## config.mk

```make
export PLATFORM = ihp-sg13g2
export DESIGN_NAME = mem_stage
export DESIGN_NICKNAME = d
export VERILOG_FILES = /design/src/rtl/mem_pkg.sv /design/src/rtl/mem_stage.sv
export SDC_FILE = /design/constraint.sdc
export NUM_CORES = 1
export LEC_CHECK = 0
export BUFFER_PORTS_ARGS = -buffer_cell sg13g2_buf_4
export CAP_MARGIN = 10
export CORE_ASPECT_RATIO = 1.1
export CORE_MARGIN = 20
export CORE_UTILIZATION = 53
export DETAILED_ROUTE_END_ITERATION = 8
export HOLD_SLACK_MARGIN = 0.1
export PLACE_DENSITY = 0.82
export SLEW_MARGIN = 20
export SYNTH_ARGS = -nofsm -noshare
export SYNTH_HDL_FRONTEND = slang
export SYNTH_SLANG_ARGS = --single-unit
```

## constraint.sdc

```tcl
create_clock -name clk -period 1.5 [get_ports clk]
set_input_delay 0 -clock clk [delete_from_list [all_inputs] [get_ports clk]]
set_output_delay 0 -clock clk [all_outputs]
set_load 0.1 [all_outputs]
```

## src/rtl/mem_pkg.sv

```systemverilog
// Shared types for the memory-access stage: bus operation codes, stage
// states and datapath widths.
package mem_pkg;

  localparam int REG_IDX_W = 5;
  localparam int DATA_W    = 32;

  // Encoding 3 is reserved and decoded as MEM_NONE by the stage.
  typedef enum logic [1:0] {
    MEM_NONE = 2'd0,
    MEM_LW   = 2'd1,
    MEM_SW   = 2'd2
  } mem_op_t;

  typedef enum logic [1:0] {
    IDLE = 2'd0,
    BUS  = 2'd1,
    DONE = 2'd2
  } mem_state_t;

endpackage

```

## src/rtl/mem_stage.sv

```systemverilog
// Memory-access stage: runs one req/ack bus transaction for aligned LW/SW,
// then holds a single registered writeback record on a valid/ready output.
module mem_stage
  import mem_pkg::*;
#(
  parameter int ADDR_W = 32
) (
  input  logic                 clk,
  input  logic                 reset,
  input  logic                 in_valid,
  output logic                 in_ready,
  input  logic [1:0]           in_mem_op,
  input  logic [DATA_W-1:0]    in_alu_result,
  input  logic [DATA_W-1:0]    in_store_data,
  input  logic [REG_IDX_W-1:0] in_rd,
  input  logic                 in_reg_we,
  output logic                 bus_req,
  output logic                 bus_we,
  output logic [ADDR_W-1:0]    bus_addr,
  output logic [DATA_W-1:0]    bus_wdata,
  input  logic                 bus_ack,
  input  logic [DATA_W-1:0]    bus_rdata,
  output logic                 out_valid,
  input  logic                 out_ready,
  output logic [DATA_W-1:0]    out_data,
  output logic [REG_IDX_W-1:0] out_rd,
  output logic                 out_reg_we,
  output logic                 out_misaligned
);

  mem_state_t            r_state;
  logic                  r_bus_req;
  logic                  r_bus_we;
  logic [ADDR_W-1:0]     r_bus_addr;
  logic [DATA_W-1:0]     r_bus_wdata;
  logic                  r_out_valid;
  logic [DATA_W-1:0]     r_out_data;
  logic [REG_IDX_W-1:0]  r_out_rd;
  logic                  r_out_reg_we;
  logic                  r_out_misaligned;
  logic                  r_reg_we;
  logic [DATA_W-1:0]     r_alu;

  logic w_in_ready;
  logic w_accept;
  logic w_is_mem;
  logic w_misaligned;

  // The only combinational in->out path: a taken record frees the slot.
  assign w_in_ready   = (r_state == IDLE) || ((r_state == DONE) && out_ready);
  assign w_accept     = in_valid && w_in_ready;
  assign w_is_mem     = (in_mem_op == MEM_LW) || (in_mem_op == MEM_SW);
  assign w_misaligned = (in_alu_result[1:0] != 2'b00);

  // NOTE: all state updates use non-blocking assignments so every register
  // samples pre-edge values regardless of statement order.
  always_ff @(posedge clk) begin
    if (reset) begin
      r_state          <= IDLE;
      r_bus_req        <= 1'b0;
      r_bus_we         <= 1'b0;
      r_bus_addr       <= '0;
      r_bus_wdata      <= '0;
      r_out_valid      <= 1'b0;
      r_out_data       <= '0;
      r_out_rd         <= '0;
      r_out_reg_we     <= 1'b0;
      r_out_misaligned <= 1'b0;
      r_reg_we         <= 1'b0;
      r_alu            <= '0;
    end else begin
      case (r_state)
        BUS: begin
          if (bus_ack) begin
            r_state          <= DONE;
            r_bus_req        <= 1'b0;
            r_out_valid      <= 1'b1;
            r_out_misaligned <= 1'b0;
            // bus_we doubles as the captured "this is a store" flag.
            r_out_data       <= r_bus_we ? r_alu : bus_rdata;
            r_out_reg_we     <= r_bus_we ? 1'b0 : r_reg_we;
          end
        end
        default: begin
          if ((r_state == DONE) && out_ready) begin
            r_state     <= IDLE;
            r_out_valid <= 1'b0;
          end
          if (w_accept) begin
            r_out_rd <= in_rd;
            r_reg_we <= in_reg_we;
            r_alu    <= in_alu_result;
            if (w_is_mem && !w_misaligned) begin
              r_state     <= BUS;
              r_bus_req   <= 1'b1;
              r_bus_we    <= (in_mem_op == MEM_SW);
              r_bus_addr  <= in_alu_result[ADDR_W-1:0];
              r_bus_wdata <= in_store_data;
              r_out_valid <= 1'b0;
            end else begin
              // Register op, or a suppressed misaligned access.
              r_state          <= DONE;
              r_out_valid      <= 1'b1;
              r_out_data       <= in_alu_result;
              r_out_reg_we     <= in_reg_we && !w_is_mem;
              r_out_misaligned <= w_is_mem;
            end
          end
        end
      endcase
    end
  end

  assign in_ready       = w_in_ready;
  assign bus_req        = r_bus_req;
  assign bus_we         = r_bus_we;
  assign bus_addr       = r_bus_addr;
  assign bus_wdata      = r_bus_wdata;
  assign out_valid      = r_out_valid;
  assign out_data       = r_out_data;
  assign out_rd         = r_out_rd;
  assign out_reg_we     = r_out_reg_we;
  assign out_misaligned = r_out_misaligned;

endmodule

```

Word level (Yosys, flattened, before mapping):

Cells that the tools add are included.

* register bits: 141
* input port bits: 109
* output and inout port bits: 107
* word-level logic and storage cells: 64

* equality and inequality tests: 6
* mux-type cells: 27
* bitwise logic cells: 1
* reductions and logical operators: 18

Operator list (number)
* $mux 32: 5
* $mux 1: 17
* $mux 2: 5
* $reduce_and 3->1: 3
* $reduce_bool 2->1: 3
* $eq 2x1->1 const B: 2
* $eq 2x2->1 const B: 2
* $logic_and 1x1->1: 4
* $reduce_and 2->1: 2
* $reduce_bool 3->1: 1
* $logic_not 1->1: 2
* $logic_not 2->1: 1
* $logic_or 1x1->1: 2
* $ne 2x1->1 const B: 1
* $ne 2x2->1 const B: 1
* $not 1->1: 1

Longest topological paths before layout:

* depth in word-level cells: 7
* depth in mapped cells: 8
* gate-level depth less buffers: 4

Worst setup path after synthesis:

Ideal clock, no wire load.

* path kind: reg-to-reg
* start point: register r_state[1]
* end point: register r_bus_addr[10] (netlist: bus_addr[10])
* setup time: 126 ps
* data arrival time: 1254 ps
* data required time: 1374 ps
* setup slack: 120 ps
* cell stages (with the launch flop): 8
* path buffers: 3
* period minus slack after synthesis: 1380 ps
* cell sequence: dfrbpq_1 > nor2b_2 > or4_1 > buf_1 > buf_4 > buf_2 > nand2_1 > a21oi_1

* cells in the longest elaborated chain, start to end: 5
* elaborated cells between the ends (all ways): 8
* those cells by class: eq/ne (2); bitwise (1); reduce/logical (5)

Ends and longest elaborated chain
* start: declaration: RTL line mem_stage.sv:31 `mem_state_t r_state;`
* start signal: assignment: RTL line mem_stage.sv:59 `r_state <= IDLE;`
* start signal: assignment: RTL line mem_stage.sv:75 `r_state <= DONE;`
* start signal: assignment: RTL line mem_stage.sv:86 `r_state <= IDLE;`
* $eq 2x2->1: RTL line mem_stage.sv:50 `assign w_in_ready = (r_state == IDLE) || ((r_state == DONE) && out_ready);`
* $logic_and 1x1->1: RTL line mem_stage.sv:50
* $logic_or 1x1->1: RTL line mem_stage.sv:50
* $logic_and 1x1->1: RTL line mem_stage.sv:51 `assign w_accept = in_valid && w_in_ready;`
* $reduce_and 3->1 (no source line) (*)
* end signal: assignment: RTL line mem_stage.sv:97 `r_bus_addr <= in_alu_result[ADDR_W-1:0];`
* end: declaration: RTL line mem_stage.sv:34 `logic [ADDR_W-1:0] r_bus_addr;`

Every way passes the cells marked *; elsewhere a longest branch is shown, timed or not.
A chain may end at the register's enable or synchronous reset.

Worst setup path after layout:

* start point: register r_state[1]
* end point: register r_bus_wdata[8] (netlist: bus_wdata[8])

* cells in the longest elaborated chain, start to end: 5
* elaborated cells between the ends (all ways): 8
* those cells by class: eq/ne (2); bitwise (1); reduce/logical (5)

Ends and longest elaborated chain
* $eq 2x2->1: RTL line mem_stage.sv:50
* $logic_and 1x1->1: RTL line mem_stage.sv:50
* $logic_or 1x1->1: RTL line mem_stage.sv:50
* $logic_and 1x1->1: RTL line mem_stage.sv:51
* $reduce_and 3->1 (no source line) (*)
* end signal: assignment: RTL line mem_stage.sv:98 `r_bus_wdata <= in_store_data;`
* end: declaration: RTL line mem_stage.sv:35 `logic [DATA_W-1:0] r_bus_wdata;`

Marks and branches as above.

==> results.md <==
- Iteration count of the initial detailed-routing pass: 5
- Post-layout util: 0.891
- Wirelength per Cell: 29.0 um
- Sink Count: between 100 and 150
- Pwr Density: between 500 and 600 mW/mm2
- Port-buffer cells: ~220
- Seq cells post-synth: 140
- Synthesized area per cell: ~17 um2
- Failing checks: fanout limit
- Root Driver: buf_8
- Number of buffers created by CTS: 49
- Final setup viols: 0
- CTS clk-pin slew, worst paths: roughly 0.03 ns
- MaxCap Viol Count: 0
- Final wirelength: between 30,000 and 40,000 um
- Crit-path max FO: 8
- Diode count: 0
- Worst-Skew Late Latency: about 0.37 ns
- Placeable Area: about 0.023 mm2
- GRT overflow: 0
- Status: finished with violations
- Leak Pwr: about 380 nW
- Area Overhead vs Synth: 61.1%
- CP Capture Type: register
- Drc violations: 0
- Crit path time final: between 1 and 1.5 ns
- Synthesized area: between 0.01 and 0.015 mm2
- Worst Skew: roughly 0.0084 ns
- Vias in the first global route: between 7k and 8k
- Startpoint Class: register
- Peak Freq: 0.719 GHz
- Distinct cells, synth: 26
- Hold/Removal Path Class: input pin to register
- Well Taps: 0
- Die height: just over 200 um
- Largest net degree at the start of global routing: 17
- Post-DP HPWL: approximately 24,000 um
- Initial antenna violation count: 0
- Initial drt markers: between 500 and 600
- Worst path max stage delay: 0.24 ns
- Post-DP Area: about 0.017 mm2
- Final slew viol count: 0
- H-tree depth: 5
- Total number of vias: between 7k and 8k
- Tot Pwr: about 12 mW
- Max-fanout violation count: 1
- Final instance area: around 0.020 mm2
- I/O pins: 216
- Max-slew headroom: 0.890
- WS Path Type: register to register
- RSZ-0062 raised after global routing: false
- Final Hold Viols: 0
- Peak VDD IR: between 8 and 9 mV
- WP data required: ~1.7 ns
- Crit share post-route: 0.927
- Starting Density: 0.553
- Placement row count: 41
- Crit path DAT: 1.60 ns
- Slowest cell on crit path: dfrbpq_1
- Final #Nets: about 1.4k
- Vias per Instance: approximately 5.5
- Slew @ Worst Pin: roughly 0.28 ns
- First-pass GRT wire length: ~56,000 um
- Gpl congestion: 0.574
- Critical path's top delay family: simple AND/OR/NAND/NOR gates
- Total GRT Usage: 0.134
- Die X: roughly 190 um
- TritonCTS clock tree: built
- Synth Flop Type: dfrbpq_1
- Share of layout cells above drive strength 1: 0.228
- Cells after Synth: between 700 and 800
- Seq/Total Area, Yosys: 0.548
- Count of buffer and inverter cells on the critical path: 2
- CP Cell Sequence: nor2b_2 -> or4_1 -> buf_4 -> buf_1 -> nand2_1 -> a21oi_1
- Synth warn: 1
- Clk buf depth: 3
- Setup tns final: 0 ns
- Routed Antenna Nets: 0
- Die area: 0.0375 mm2
## metrics by stage
step | hold slack, ns | cells | setup WS [ns]
floorplan | 0.106 | 873 | 0.120
global placement | 0.170 | 1116 | 0.200
detailed placement | 0.171 | 1116 | 0.154
CTS | 0.151 | 1287 | 0.112
global route | 0.169 | 1287 | 0.0466
finish | 0.182 | 1287 | 0.109
## layout by cell type (no fill, tap or decap), types with 2 or more instances in the layout
| master | instances |
|---|---|
| inv_1 | 17 |
| nor2b_1 | 35 |
| buf_2 | 13 |
| a21oi_1 | 106 |
| dlygate4sd3_1 | 110 |
| or2_1 | 2 |
| buf_4 | 218 |
| buf_8 | 41 |
| buf_16 | 16 |
| nand2b_1 | 4 |
| buf_1 | 63 |
| mux2_2 | 3 |
| mux2_1 | 63 |
| nor2_1 | 67 |
| nand3b_1 | 2 |
| and2_1 | 2 |
| nor3_1 | 32 |
| o21ai_1 | 6 |
| dfrbpq_1 | 140 |
| tiehi | 140 |
| nand2_1 | 201 |
## registers in the layout (all words and copies together) (netlist names)
| signal | cells |
|---|---|
| bus_addr | 32 |
| bus_req | 1 |
| bus_wdata | 32 |
| bus_we | 1 |
| out_data | 32 |
| out_misaligned | 1 |
| out_rd | 5 |
| out_reg_we | 1 |
| r_alu | 32 |
| r_reg_we | 1 |
| r_state | 2 |
## worst paths after layout
path | from | end | slack [ns] | cells past startpoint
worst max-delay path | r_state[1]$_SDFFE_PP0P_ | bus_wdata[8]$_SDFFE_PP0P_ | 0.11 | 6
worst max register to register | r_state[1]$_SDFFE_PP0P_ | bus_wdata[8]$_SDFFE_PP0P_ | 0.11 | 6
worst min register to register | r_alu[20]$_SDFFE_PP0P_ | r_alu[20]$_SDFFE_PP0P_ | 0.30 | 2
worst min-delay path | in_store_data[28] | bus_wdata[28]$_SDFFE_PP0P_ | 0.18 | 4
## routing by layer
layer	global-route usage	vias up	routed length [um]
Metal5	0	-	19
Metal4	0.00711	3	2090
Metal3	0.183	267	14700
Metal2	0.368	3374	20600
Metal1	-	3486	-
## synthesized netlist by cell type (all sizes together), types with 2 or more instances
cell type | n | area (um2)
nand3b | 2 | 25.4
nor2 | 67 | 486
a21oi | 106 | 962
mux2 | 66 | 1200
and2 | 2 | 18.1
o21ai | 6 | 54.4
nand2 | 201 | 1460
nor2b | 36 | 330
inv | 5 | 27.2
or2 | 2 | 18.1
dfrbpq | 140 | 6860
buf | 59 | 673
nand2b | 4 | 36.3
nor3 | 32 | 290
## worst reg2reg max path, stage delays in order, from the launching register on
cell	delay, ns
dfrbpq_1	0.24
nor2b_2	0.18
or4_1	0.20
buf_4	0.16
buf_1	0.19
nand2_1	0.12
a21oi_1	0.15
## cell families (layout without fill, tap and decap cells)
kind of cell           after synthesis  count (layout)  synth area share
AND/OR/NAND/NOR                    349             349             0.216
flip-flops                         140             140             0.548
AO/OA/AOI/OAI                      113             113            0.0821
multiplexers                        66              66            0.0962
buffers and inverters               64             478            0.0560
other                                1             140          0.000580
XOR/XNOR                             1               1           0.00116
## where the power goes
part | switching [mW] | internal (mW)
logic | 0.902 | 0.666
registers | 0.0743 | 5.29
clock network | 1.41 | 3.18
## area by class of cell
type | instances | area, um2
Sequential cell | 140 | 6860
Timing Repair Buffer | 412 | 5720
Multi-Input combinational cell | 529 | 4950
Fill cell | 646 | 2470
Clock buffer | 49 | 1500
Tie cell | 140 | 1020
Clock inverter | 12 | 65.3
Inverter | 5 | 27.2
## what timing repair did
action	CTS	global route
gates resized for setup	0	1
endpoints found under the setup margin	0	4
endpoints found under the hold margin	138	0
hold buffers	110	0
setup buffers	0	0
(Power assumes the default switching activity.)
